File: config.mk
export PLATFORM = asap7
export DESIGN_NAME = cache_mem_arbiter
export DESIGN_NICKNAME = d
export VERILOG_FILES = /design/src/rtl/cache_arb_pkg.sv /design/src/rtl/cache_mem_arbiter_blk_word_counter.sv /design/src/rtl/cache_mem_arbiter.sv
export SDC_FILE = /design/constraint.sdc
export NUM_CORES = 1
export LEC_CHECK = 0
export BUFFER_PORTS_ARGS = -buffer_cell BUFx2_ASAP7_75t_R
export CAP_MARGIN = 20
export CORE_MARGIN = 3
export CORE_UTILIZATION = 30
export CORNER = BC
export CTS_CLUSTER_SIZE = 25
export DETAILED_ROUTE_END_ITERATION = 10
export PLACE_DENSITY = 0.75
export SYNTH_ARGS = -nofsm -noshare
export SYNTH_HDL_FRONTEND = slang
export SYNTH_SLANG_ARGS = --single-unit
File: constraint.sdc
# times in ps, capacitances in fF
create_clock -name clk -period 145 [get_ports clk]
set_input_delay 14.5 -clock clk [delete_from_list [all_inputs] [get_ports clk]]
set_output_delay 14.5 -clock clk [all_outputs]
set_load 0.5 [all_outputs]
File: src/rtl/cache_arb_pkg.sv
// Shared types and helpers for the cache/main-memory arbiter.
// Holds the arbiter state encoding and the counter width helper.
package cache_arb_pkg;

   typedef enum logic [1:0] {
      IDLE    = 2'd0,
      D_WRITE = 2'd1,
      D_FILL  = 2'd2,
      I_FILL  = 2'd3
   } arb_state_t;

   localparam int DEF_WORDS = 8;

   // Bits needed to index WORDS words; never narrower than one bit.
   function automatic int cnt_w(input int n);
      int w;
      w = 1;
      while ((1 << w) < n) w++;
      return w;
   endfunction

endpackage

File: src/rtl/cache_mem_arbiter_blk_word_counter.sv
// Word index counter for block fills: clear, increment enable, last flag.
// Saturates at WORDS-1 so an extra increment never wraps back to word 0.
module blk_word_counter
   import cache_arb_pkg::*;
#(
   parameter int WORDS = DEF_WORDS
) (
   input  logic                      clk,
   input  logic                      rst_n,
   input  logic                      clr,
   input  logic                      inc,
   output logic [cnt_w(WORDS)-1:0]   count,
   output logic                      last
);

   localparam int CW = cnt_w(WORDS);
   localparam logic [CW-1:0] LAST_VAL = CW'(WORDS - 1);

   always_ff @(posedge clk) begin
      if (!rst_n) begin
         count <= '0;
      end else if (clr) begin
         count <= '0;
      end else if (inc && !last) begin
         count <= count + 1'b1;
      end
   end

   assign last = (count == LAST_VAL);

endmodule

File: src/rtl/cache_mem_arbiter.sv
// Arbitrates main memory between I-cache fills, D-cache fills and write-through
// stores; sequences block reads, routes returned words and drives pipeline stalls.
module cache_mem_arbiter
   import cache_arb_pkg::*;
#(
   parameter int MEM_LAT = 4,
   parameter int WORDS   = DEF_WORDS,
   parameter int ADDR_W  = 16,
   parameter int DATA_W  = 16
) (
   input  logic                      clk,
   input  logic                      rst_n,
   input  logic                      i_miss,
   input  logic [ADDR_W-1:0]         i_miss_addr,
   input  logic                      d_miss,
   input  logic [ADDR_W-1:0]         d_miss_addr,
   input  logic                      d_wr_req,
   input  logic [ADDR_W-1:0]         d_wr_addr,
   input  logic [DATA_W-1:0]         d_wr_data,
   output logic                      mem_en,
   output logic                      mem_wr,
   output logic [ADDR_W-1:0]         mem_addr,
   output logic [DATA_W-1:0]         mem_wdata,
   input  logic [DATA_W-1:0]         mem_rdata,
   input  logic                      mem_data_valid,
   output logic [DATA_W-1:0]         fill_data,
   output logic [cnt_w(WORDS)-1:0]   fill_word,
   output logic                      i_fill_we,
   output logic                      d_fill_we,
   output logic                      i_fill_done,
   output logic                      d_fill_done,
   output logic                      d_wr_done,
   output logic                      i_stall,
   output logic                      d_cache_miss
);

   localparam int CW = cnt_w(WORDS);
   localparam logic [ADDR_W-1:0] BLK_MASK = ADDR_W'(WORDS * 2 - 1);

   if (MEM_LAT < 1 || WORDS < 2 || (WORDS & (WORDS - 1)) != 0) begin : g_param_check
      $error("cache_mem_arbiter: MEM_LAT must be >= 1 and WORDS a power of two >= 2");
   end

   arb_state_t        state, state_nxt;
   logic [ADDR_W-1:0] base_addr;
   logic              issue_active;
   logic [CW-1:0]     issue_cnt, ret_cnt;
   logic              issue_last, ret_last;
   logic              in_fill, ret_hit;

   assign in_fill = (state == D_FILL) || (state == I_FILL);
   assign ret_hit = in_fill && mem_data_valid;

   // Requests are only looked at in IDLE; a grant runs to completion.
   always_comb begin
      state_nxt = state;
      case (state)
         IDLE: begin
            if (d_wr_req)    state_nxt = D_WRITE;
            else if (d_miss) state_nxt = D_FILL;
            else if (i_miss) state_nxt = I_FILL;
         end
         D_WRITE: state_nxt = IDLE;
         default: if (ret_hit && ret_last) state_nxt = IDLE;
      endcase
   end

   always_ff @(posedge clk) begin
      if (!rst_n) begin
         state        <= IDLE;
         base_addr    <= '0;
         issue_active <= 1'b0;
      end else begin
         state <= state_nxt;
         if (state == IDLE) begin
            issue_active <= (state_nxt == D_FILL) || (state_nxt == I_FILL);
            base_addr    <= (d_miss ? d_miss_addr : i_miss_addr) & ~BLK_MASK;
         end else if (issue_active && issue_last) begin
            issue_active <= 1'b0;
         end
      end
   end

   // Both counters clear on the way back to IDLE so fill_word reads 0 there.
   blk_word_counter #(.WORDS(WORDS)) u_issue_cnt (
      .clk   (clk),
      .rst_n (rst_n),
      .clr   (state_nxt == IDLE),
      .inc   (in_fill && issue_active),
      .count (issue_cnt),
      .last  (issue_last)
   );

   blk_word_counter #(.WORDS(WORDS)) u_ret_cnt (
      .clk   (clk),
      .rst_n (rst_n),
      .clr   (state_nxt == IDLE),
      .inc   (ret_hit),
      .count (ret_cnt),
      .last  (ret_last)
   );

   always_comb begin
      mem_en    = 1'b0;
      mem_wr    = 1'b0;
      mem_addr  = '0;
      mem_wdata = '0;
      if (state == D_WRITE) begin
         mem_en    = 1'b1;
         mem_wr    = 1'b1;
         mem_addr  = d_wr_addr;
         mem_wdata = d_wr_data;
      end else if (in_fill && issue_active) begin
         mem_en   = 1'b1;
         mem_addr = base_addr + (ADDR_W'(issue_cnt) << 1);
      end
   end

   assign fill_data   = mem_rdata;
   assign fill_word   = ret_cnt;
   assign i_fill_we   = (state == I_FILL) && mem_data_valid;
   assign d_fill_we   = (state == D_FILL) && mem_data_valid;
   assign i_fill_done = i_fill_we && ret_last;
   assign d_fill_done = d_fill_we && ret_last;
   assign d_wr_done   = (state == D_WRITE);

   // Stalls are combinational so the pipeline moves in the completion cycle.
   assign i_stall      = i_miss & ~i_fill_done;
   assign d_cache_miss = (d_miss & ~d_fill_done) | (d_wr_req & ~d_wr_done);

endmodule

* Word-level counts from Yosys, hierarchy flattened
Index checks and enable logic that the tools add are counted.
Widths: inputs -> output; s select.
** Word-level totals
- Flip-flop bits (word level) :: 21
- Bits of input ports :: 86
- Output and inout bits :: 60
- Logic and storage cells :: 55
** Cells by class
- Add/sub/neg operators :: 3
- Eq/ne operators :: 7
- Multiplexer cells :: 14
- Bitwise gates (word level) :: 8
- Reduce and logical (&&, ||, !) cells :: 18
** Operators by type and width (count)
- $mux 16 :: 4
- $add 16x4->16 :: 1
- $logic_and 1x1->1 :: 10
- $eq 2x2->1 const B :: 4
- $mux 2 :: 4
- $add 3x1->3 const B :: 2
- $eq 3x3->1 const B :: 2
- $mux 1 :: 5
- $logic_not 2->1 :: 2
- $not 1->1 :: 4
- $pmux 2 s2 :: 1
- $and 1x1->1 :: 3
- $eq 2x1->1 const B :: 1
- $logic_not 1->1 :: 2
- $logic_or 1x1->1 :: 2
- $reduce_bool 2->1 :: 1
- $reduce_or 2->1 :: 1
- $or 1x1->1 :: 1

* Depth between registers and ports, before layout
Gate-level depths: netlist of run 1.
- Depth in word-level cells :: 9
- Gate-level depth with buffers :: 5
- Mapped depth without buffers :: 4

* Cells and area by module
A second synthesis of run 1 with hierarchy kept.
** Second synthesis, totals
- Cell total of the unflattened synthesis :: 202
- Area, all modules :: 22.016 um2
** Modules (own cells, without submodules)
- cache_mem_arbiter :: instances 1, cells each 166, area an instance 17.788 um2, seq. area each 4.374 um2
- blk_word_counter :: instances 2, cells each 18, area an instance 2.114 um2, seq. area each 0.875 um2

* Worst setup path after synthesis of run 1
Ideal clock, no wire load.
- Path kind :: register to register
- Start :: reg state[1]
- End :: reg u_issue_cnt.count[0]
- Setup time :: 15.2 ps
- Arrival time :: 135.5 ps
- Required time :: 129.8 ps
- Path slack :: -5.7 ps
- Stages on the path, launching flop included :: 6
- Path buffers :: 1
- Clock period less this slack :: 150.7 ps
- Cells stage by stage :: DFFHQNx1 -> BUFx4f -> NOR2x1 -> OA211x2 -> AOI21x1 -> AND3x2
** Between the ends
- Longest elaborated chain between the ends :: 8
- Elaborated cells on any way between the ends :: 16
- Classes of those cells :: eq/ne: 3; mux: 5; reduce/logical: 8
** Ends and longest elaborated chain
- start, declared :: line cache_mem_arbiter.sv:44 : arb_state_t state, state_nxt;
- start signal, assigned :: line cache_mem_arbiter.sv:74 : state <= state_nxt;
- $eq 2x2->1 :: line cache_mem_arbiter.sv:51 : assign in_fill = (state == D_FILL) || (state == I_FILL);
- $logic_or 1x1->1 :: line cache_mem_arbiter.sv:51
- $logic_and 1x1->1 :: line cache_mem_arbiter.sv:52 : assign ret_hit = in_fill && mem_data_valid;
- $logic_and 1x1->1 :: line cache_mem_arbiter.sv:64 : default: if (ret_hit && ret_last) state_nxt = IDLE;
- $mux 2 :: line cache_mem_arbiter.sv:64
- $pmux 2 s2 :: line cache_mem_arbiter.sv:57 : case (state)
- $logic_not 2->1 :: line cache_mem_arbiter.sv:88 : .clr (state_nxt == IDLE),
- $reduce_or 2->1 (no line)
- end signal, assigned :: line cache_mem_arbiter_blk_word_counter.sv:25 : count <= count + 1'b1;
- end, declared :: line cache_mem_arbiter_blk_word_counter.sv:12 : output logic [cnt_w(WORDS)-1:0] count,
Parallel ways exist; a longest one is shown, timed or not.
A chain may end at the register's enable or synchronous reset.

* Final worst setup path of run 1
- Start :: reg state[1]
- End :: out d_cache_miss
** Between the ends
- Longest elaborated chain between the ends :: 6
- Elaborated cells on any way between the ends :: 9
- Classes of those cells :: eq/ne: 2; bitwise: 5; reduce/logical: 2
** Ends and longest elaborated chain
- $eq 2x2->1 :: line cache_mem_arbiter.sv:122 : assign d_fill_we = (state == D_FILL) && mem_data_valid;
- $logic_and 1x1->1 :: line cache_mem_arbiter.sv:122
- $logic_and 1x1->1 :: line cache_mem_arbiter.sv:124 : assign d_fill_done = d_fill_we && ret_last;
- $not 1->1 :: line cache_mem_arbiter.sv:129 : assign d_cache_miss = (d_miss & ~d_fill_done) | (d_wr_req & ~d_wr_done);
- $and 1x1->1 :: line cache_mem_arbiter.sv:129
- $or 1x1->1 (*) :: line cache_mem_arbiter.sv:129
- end, declared :: line cache_mem_arbiter.sv:34 : output logic d_cache_miss
Mark *: on every way between the ends. The rest lies on a longest branch, timed or not.

==> reports/metrics.cfg, run 1 <==
[run_status]
status = finished with violations
violations = setup timing

[hold_path]
worst_hold_path.endpoint = u_ret_cnt.count[0]$_SDFFE_PP0P_
worst_hold_startpoint = mem_data_valid
hold_class = in -> reg
hold_depth = 3

[sta]
max_freq_mhz = 5480
relSlewSlack = 0.850
fin_ws_ps = -37.4
hold_ws_ps = 8.06
worst_slew_pin_slew_ps = 47.9
layout_worst_path_cycle_share = 1.26
setup_viol_count_final = 60
fin_tns_setup_ps = -1589
worst_clock_skew_ps = 2.67
finalHoldViolCount = 0
slew_viol_final = 0
period_needed_ps = 182
rsz0062_at_grt = yes

[clocking]
cts_buffers = 3
cts_max_level = 1
cts_root_buf = BUFx2
clkSinkCount = 21
cts_tree = built
cts_buffer_depth = 2
hold_buffers = 0
insertion_delay_ps = 34
clk_pin_slew_worst_paths_ps = 26

[routing]
ant_nets = 0
wl_um = 874
vias = 2336
dr.first_iter.drc_count = 57
drt-wirelength-per-cell_um = 2.30
drtPass1Iterations = 2
drc = 0
via_per_inst = 6.15

[power]
p_leak_nw = 26.6
power.density_nw_per_um2 = 19100
power_mw = 0.688
ir_worst_vdd_mv = 4.84

[synth]
synth.top_cell.area_share = 0.275
async_flop_share = 0
synth.area.top_cells = DFFHQNx1, BUFx2, AO32x1
synth_cells = 204
synth_cell_types = 26
yosysSeqAreaShare = 0.275
netlist.top_cell.by_area = DFFHQNx1
syn-mean-instance-area_um2 = 0.109
yosys-top-cells-count = BUFx2, AND3x1, DFFHQNx1, INVx1, AO21x1
yosysMostFrequentCell = BUFx2
synth_fp_nets = 290
synth_area_um2 = 22.2
ys_warn_count = 1
synth-main-ff-cell = DFFHQNx1
synth_seq_cells = 21

[setup_path]
startpoint_type = flip-flop
crit_type = reg -> out
timing.rr.end = u_issue_cnt.count[1]$_SDFFE_PP0P_
rr_startpoint = state[1]$_SDFF_PN0_
reg2reg_slack_ps = -34
arrival_ps = 168
required_ps = 131
cp-end-kind = primary output
worstPathMaxFanout = 4
reg2regPathDepth = 7

[die]
ios = 146
die_w_um = 14.6
dieArea_um2 = 213
die_h_um = 14.6
core-area_um2 = 71.9
core.rowCount = 31
start_util = 0.310

[layout]
drive_above_1_share = 0.619
final_area_um2 = 36.0
fin_nets = 405
finalNonFillerCells = 380
n_antenna_cell = 0
areaGrowthSynthToFinish_pct = 61.7

[placement]
place_inst = 359
dp_hpwl_um = 700
gp_congestion = 0.520
place_area_um2 = 31.5
port-buffer-count = 105

[grt]
track_usage = 0.0449
gr-total-overflow = 0
grt_start_max_net_pins = 29
grt_pass1_wl_um = 1200
grt_pass1_vias = 2187

[job]
cap_violations = 0

==> how the worst max path moves through the flow <==
| stage | from | to | slack (ps) | depth (start not counted) |
|---|---|---|---|---|
| 2_1_floorplan | u_ret_cnt.count[1]$_SDFFE_PP0P_ | u_ret_cnt.count[0]$_SDFFE_PP0P_ | -5 | 4 |
| 3_3_place_gp | state[1]$_SDFF_PN0_ | u_issue_cnt.count[0]$_SDFFE_PP0P_ | -8 | 5 |
| 3_5_place_dp | state[1]$_SDFF_PN0_ | u_issue_cnt.count[0]$_SDFFE_PP0P_ | -9 | 5 |
| 4_1_cts | u_ret_cnt.count[2]$_SDFFE_PP0P_ | d_cache_miss | -37 | 5 |
| 5_1_grt | u_ret_cnt.count[2]$_SDFFE_PP0P_ | d_cache_miss | -43 | 5 |
| 6_report | state[1]$_SDFF_PN0_ | d_cache_miss | -37 | 6 |
==> layout make-up <==
class                      instances  area, um2
inverter                          23       1.12
clock buffer                       4      0.292
fill                             384       35.9
timing repair buffer             143       13.8
sequential                        21       6.14
multi-input combinational        127       12.8
tap                               62       1.81
==> placed cells by master (no fill, tap or decap), types with 12 or more instances in the layout <==
master,count
INVx1,21
AO21x1,18
BUFx2,69
AND3x1,21
BUFx6f,20
AND2x2,14
DFFHQNx1,20
NAND2x1,12
OA211x2,14
BUFx3,51
AO32x1,16
==> power by group <==
part | leakage, nW | internal, mW | switching, mW
clock network | 0.174 | 0.0370 | 0.0654
logic | 23.0 | 0.202 | 0.124
registers | 3.43 | 0.244 | 0.0152
==> worst max-delay path, stage by stage (launching register included) <==
cell	delay [ps]
DFFHQNx2	49
BUFx6f	18
BUFx6f	13
AND2x4	14
OA21x2	17
AOI21x1	9
BUFx3	13
==> cells by family after synthesis <==
family / count (synthesis) / synth area share
AOI/OAI and AO/OA: 55 / 0.270
buffers and inverters: 56 / 0.160
DFF: 21 / 0.275
and+or+nand+nor: 72 / 0.295
==> what timing repair did <==
| action | in CTS | in global routing |
|---|---|---|
| resized for setup | 64 | 26 |
| gates cloned | 1 | 5 |
| setup endpoints to repair | 47 | 60 |
| pin swaps | 12 | 14 |
| setup buffers | 6 | 7 |
==> state kept, by name, summed over array words and instances, names as in the netlist <==
| register | count |
|---|---|
| base_addr | 12 |
| u_issue_cnt.count | 3 |
| u_ret_cnt.count | 3 |
| state | 2 |
| issue_active | 1 |
==> routing by layer <==
| metal | vias up | wire length [um] | GRT usage |
|---|---|---|---|
| M7 | - | 0 | 0 |
| M6 | 0 | 0 | 0.000857 |
| M5 | 6 | 126 | 0.0424 |
| M4 | 78 | 130 | 0.0320 |
| M3 | 176 | 329 | 0.0713 |
| M2 | 1148 | 286 | 0.0794 |
| M1 | 928 | - | - |
==> through the flow <==
stage	setup slack, ps	utilization
2_1_floorplan	-4.65	-
3_3_place_gp	-7.95	0.438
3_5_place_dp	-9.45	0.438
4_1_cts	-37.2	0.473
5_1_grt	-43.3	0.501
6_report	-37.4	0.501
Note: power is estimated with default switching activity, not from simulation.
==> inputs of run 2 (changes only) <==
--- a/config.mk
+++ b/config.mk
@@ -8,11 +8,11 @@
 export BUFFER_PORTS_ARGS = -buffer_cell BUFx2_ASAP7_75t_R
 export CAP_MARGIN = 20
 export CORE_MARGIN = 3
-export CORE_UTILIZATION = 30
+export CORE_UTILIZATION = 37
 export CORNER = BC
 export CTS_CLUSTER_SIZE = 25
 export DETAILED_ROUTE_END_ITERATION = 10
-export PLACE_DENSITY = 0.75
+export PLACE_DENSITY = 0.88
 export SYNTH_ARGS = -nofsm -noshare
 export SYNTH_HDL_FRONTEND = slang
 export SYNTH_SLANG_ARGS = --single-unit
==> constraint.sdc (replaced) <==
# times in ps, capacitances in fF
create_clock -name clk -period 145 [get_ports clk]
set_input_delay 29 -clock clk [delete_from_list [all_inputs] [get_ports clk]]
set_output_delay 29 -clock clk [all_outputs]
set_load 0.5 [all_outputs]
==> run 2 against run 1 <==
Setup slack worse by 19 ps. Flip-flop and latch count unchanged. Global-route usage up 0.95 points. Combinational power down 3%. Routed wire length up 7.9%. Critical path depth down 1. Maximum frequency down 9.4%. Non-clock buffer count up 2. Critical endpoint unchanged. Via count up 4.5%. Register-to-register slack better by 9 ps. Clock power up 44%. The run still ends with setup timing unresolved. Total power up 5.6%.
==> reports/metrics.cfg, run 2 (synthesis gave the netlist of run 1 again) <==
[run_status]
status = finished with violations
violations = setup timing

[setup_path]
cp_slowest_cell = DFFHQNx1
crit_type = reg -> out
slowest_delay_ps = 42
critPathBufInv = 1
arrival_ps = 172
path_cells = OR3x1 > OR3x2 > NOR2x1 > AOI21x1 > BUFx3
cp-end-kind = primary output
critPathTopFamily = simple AND/OR/NAND/NOR gates
startpoint_type = flip-flop
required_ps = 116
worstPathMaxFanout = 4

[placement]
preCtsSetupSlack_ps = -13.1
dp_hpwl_um = 710
gp_congestion = 0.535
port-buffer-count = 105

[hold_path]
hold_class = in -> reg

[clocking]
clk_pin_slew_worst_paths_ps = 29
insertion_delay_ps = 37
cts_tree = built
cts_root_buf = BUFx2
cts_buffer_depth = 2
cts_buffers = 3
cts_max_level = 1
clkSinkCount = 21

[grt]
grt_pass1_wl_um = 1290
gr-total-overflow = 0
grt_start_max_net_pins = 22
grt_pass1_vias = 2315
track_usage = 0.0544

[routing]
drt-wirelength-per-cell_um = 2.49
via_per_inst = 6.46
drtPass1Iterations = 4
drc = 0
vias = 2442
wl_um = 943
ant_nets = 0
dr.first_iter.drc_count = 48

[die]
core-area_um2 = 56.3
ios = 146
die_w_um = 13.8
core.rowCount = 27
dieArea_um2 = 189
die_h_um = 13.8
start_util = 0.395

[sta]
finalHoldViolCount = 0
relSlewSlack = 0.850
max_freq_mhz = 4970
worst_clock_skew_ps = 3.88
fin_ws_ps = -56.3
rsz0062_at_grt = yes
slew_viol_final = 0
setup_viol_count_final = 61
layout_worst_path_cycle_share = 1.39
fin_tns_setup_ps = -2042
period_needed_ps = 201
worst_slew_pin_slew_ps = 47.9

[layout]
fin_nets = 411
top_regs = base_addr x12, u_issue_cnt.count x3, u_ret_cnt.count x3
final_common_cell = BUFx2
drive_above_1_share = 0.636
top_register = base_addr
n_antenna_cell = 0
final_cell_mix = BUFx2, BUFx3, AND3x1
largest_reg_flops = 12
fin_util = 0.637
areaGrowthSynthToFinish_pct = 61.3

[power]
power.density_nw_per_um2 = 20200
ir_worst_vdd_mv = 5.41
p_leak_nw = 26.0

[job]
cap_violations = 0

[run 2: changes by cell type in the layout (fill, tap and decap cells not counted), sizes merged]
cell	delta
BUF	+2
NOR2	+3
INV	+1
[run 2: worst paths after layout]
kind	to	slack [ps]	cells past startpoint	startpoint
worst max-delay path	d_cache_miss	-56	5	u_ret_cnt.count[0]$_SDFFE_PP0P_
worst min-delay path	state[1]$_SDFF_PN0_	20	2	rst_n
worst max register to register	u_issue_cnt.count[1]$_SDFFE_PP0P_	-25	5	state[0]$_SDFF_PN0_
worst min register to register	base_addr[4]$_SDFFE_PN0P_	58	2	base_addr[4]$_SDFFE_PN0P_
[run 2: timing repair]
action                     CTS  global route
setup endpoints to repair   62            63
pin swaps                    9             4
cloned                       8             3
resized for setup           54            35
setup buffers                8             3
hold endpoints to repair     0             0
hold buffers                 0             0
[run 2: per-layer routing]
metal	global-route usage	vias to the layer above	wire [um]
M7	0	-	0
M6	0.000948	0	1
M5	0.0391	8	92
M4	0.0441	79	167
M3	0.0895	199	389
M2	0.0983	1213	291
M1	-	943	-
[run 2: layout make-up]
| class | count | area [um2] |
|---|---|---|
| fillers | 279 | 20.4 |
| repair buffers | 145 | 13.3 |
| multi-input cells | 130 | 13.2 |
| flip-flops and latches | 21 | 6.15 |
| well taps | 54 | 1.57 |
| inverters | 23 | 1.14 |
| clock buffers | 4 | 0.452 |
| repair inverters | 1 | 0.0729 |
[run 2: metrics by stage]
step	hold WS (ps)	instance area [um2]	instances	power, mW
3_3_place_gp	56.5	31.5	355	0.515
3_5_place_dp	56.5	31.5	355	0.518
6_report	20.2	35.9	378	0.726
4_1_cts	19.8	34.9	374	0.706
2_1_floorplan	42.9	22.4	204	0.426
5_1_grt	20.3	35.9	378	0.746
[run 2: report_power, final]
group	switching [mW]	internal, mW	total [mW]
registers	0.0192	0.245	0.264
logic	0.124	0.192	0.315
clock network	0.0719	0.0749	0.147
==> inputs of run 3 (changes only) <==
--- a/config.mk
+++ b/config.mk
@@ -8,11 +8,11 @@
 export BUFFER_PORTS_ARGS = -buffer_cell BUFx2_ASAP7_75t_R
 export CAP_MARGIN = 20
 export CORE_MARGIN = 3
-export CORE_UTILIZATION = 37
+export CORE_UTILIZATION = 44
 export CORNER = BC
 export CTS_CLUSTER_SIZE = 25
 export DETAILED_ROUTE_END_ITERATION = 10
-export PLACE_DENSITY = 0.88
+export PLACE_DENSITY = 0.95
 export SYNTH_ARGS = -nofsm -noshare
 export SYNTH_HDL_FRONTEND = slang
 export SYNTH_SLANG_ARGS = --single-unit
==> constraint.sdc (replaced) <==
# times in ps, capacitances in fF
create_clock -name clk -period 250 [get_ports clk]
set_input_delay 50 -clock clk [delete_from_list [all_inputs] [get_ports clk]]
set_output_delay 50 -clock clk [all_outputs]
set_load 0.5 [all_outputs]
==> run 3 against run 2 <==
The run now ends clean. Critical path depth stayed put. Final cell count fell by 12%. Non-clock buffer count down 38. Clock skew shrank 1.3 ps. First-iteration DRC count grew 4.2%. Clock power fell by 43%.
==> reports/metrics.cfg, run 3 (synthesis gave the netlist of run 1 again) <==
[run_status]
status = finished clean

[clocking]
cts_buffers = 3
insertion_delay_ps = 35
cts_setup_buffers = 0
clkSinkCount = 21
cts_max_level = 1
cts_tree = built
cts_root_buf = BUFx2
clk_pin_slew_worst_paths_ps = 27
cts_buffer_depth = 2

[grt]
grt_start_max_net_pins = 38
gr-total-overflow = 0
grt_pass1_vias = 2036
grt_pass1_wl_um = 1150
track_usage = 0.0532

[setup_path]
cp-end-kind = primary output
required_ps = 200
startpoint_type = flip-flop
crit_type = reg -> out
arrival_ps = 193
worstPathMaxFanout = 37

[placement]
port-buffer-count = 105
dp_hpwl_um = 689
gp_congestion = 0.486

[sta]
setup_viol_count_final = 0
max_freq_mhz = 4120
layout_worst_path_cycle_share = 0.971
worst_clock_skew_ps = 2.56
rsz0062_at_grt = no
slew_viol_final = 0
relSlewSlack = 0.757
finalHoldViolCount = 0
period_needed_ps = 243
worst_slew_pin_slew_ps = 77.8
fin_tns_setup_ps = 0

[routing]
drtPass1Iterations = 3
drt-wirelength-per-cell_um = 2.43
wl_um = 807
via_per_inst = 6.63
ant_nets = 0
vias = 2202
drc = 0
dr.first_iter.drc_count = 50

[layout]
fin_util = 0.620
top_regs = base_addr x12, u_issue_cnt.count x3, u_ret_cnt.count x3
drive_above_1_share = 0.571
largest_reg_flops = 12
final_cell_mix = BUFx2, INVx1, AND3x1
areaGrowthSynthToFinish_pct = 33.0
top_register = base_addr
final_common_cell = BUFx2
multiInputGateArea_um2 = 12.6
seq_area_um2 = 6.15
fin_nets = 369
n_antenna_cell = 0
fill_cells = 276

[power]
power_switching_mw = 0.107
p_leak_nw = 18.5
seqPwrFrac = 0.430
power.density_nw_per_um2 = 12200
clkPwrFrac = 0.233
switching_share = 0.297
ir_worst_vdd_mv = 3.35
power_frac_comb = 0.337
p_int_mw = 0.253

[die]
core.rowCount = 25
ios = 146
start_util = 0.466
dieArea_um2 = 172
die_h_um = 13.1
core-area_um2 = 47.7
die_w_um = 13.1

[job]
cap_violations = 0

[hold_path]
hold_class = in -> reg

## run 3: cell count changes in the layout (fill, tap and decap cells not counted)
cell and delta:
INVx2 -2, AND2x2 +2, BUFx4f -2, INVx1 +3
BUFx12f -3, BUFx3 -59, AND2x4 -2, INVx3 -2
BUFx2 +43, BUFx6f -16, NOR2x2 -3, BUFx4 -1
## run 3: repair_timing
| action | 4_1_cts | 5_1_grt |
|---|---|---|
| pin swaps | 0 | 0 |
| endpoints found under the hold margin | 0 | 0 |
| resized for setup | 2 | 1 |
| hold buffers | 0 | 0 |
| endpoints found under the setup margin | 17 | 18 |
| gates cloned | 0 | 0 |
## run 3: area by class of cell
type / count / share of cell area
multi-input combinational: 127 / 0.427
timing repair buffer: 107 / 0.265
sequential: 21 / 0.208
tap: 50 / 0.0493
inverter: 23 / 0.0365
clock buffer: 4 / 0.0153
## run 3: path summary, 6_finish.rpt
path	start	end	slack, ps	depth (start not counted)
max	state[0]$_SDFF_PN0_	d_cache_miss	7	5
min	rst_n	state[1]$_SDFF_PN0_	43	2
max reg2reg	state[0]$_SDFF_PN0_	u_issue_cnt.count[1]$_SDFFE_PP0P_	68	4
min reg2reg	u_ret_cnt.count[2]$_SDFFE_PP0P_	u_ret_cnt.count[2]$_SDFFE_PP0P_	52	2
## run 3: per-stage QoR
| step | hold WS (ps) | total power [mW] | cell area [um2] | setup slack [ps] | cells |
|---|---|---|---|---|---|
| floorplan | 49.6 | 0.245 | 22.2 | 78.2 | 204 |
| global placement | 50.9 | 0.280 | 29.1 | 26.5 | 328 |
| detailed placement | 50.7 | 0.281 | 29.1 | 25.2 | 328 |
| CTS | 41.7 | 0.361 | 29.6 | 2.00 | 332 |
| global route | 43.2 | 0.370 | 29.6 | 2.16 | 332 |
| finish | 43.1 | 0.360 | 29.6 | 7.25 | 332 |
## run 3: power groups by stage
stage / combinational (mW) / clock (mW) / sequential [mW]
floorplan: 0.0915 / 0 / 0.154
global placement: 0.121 / 0 / 0.159
detailed placement: 0.122 / 0 / 0.159
CTS: 0.123 / 0.0834 / 0.155
global route: 0.128 / 0.0865 / 0.156
finish: 0.121 / 0.0840 / 0.155
## run 3: critical path, stage by stage, from the launching register on
cell and delay [ps]:
DFFHQNx2 62, INVx4 26, AND2x2 28, OA21x2 18, AOI21x1 8, BUFx2 14
## run 3: metal layers
layer / up-vias / track usage / part of all wire / routed length, um
M1: 856 / - / - / -
M2: 1060 / 0.0862 / 0.29 / 234
M3: 198 / 0.0801 / 0.35 / 285
M4: 86 / 0.0492 / 0.19 / 157
M5: 2 / 0.0539 / 0.16 / 129
M6: 0 / 0.000347 / 0 / 0
M7: - / 0 / 0 / 0
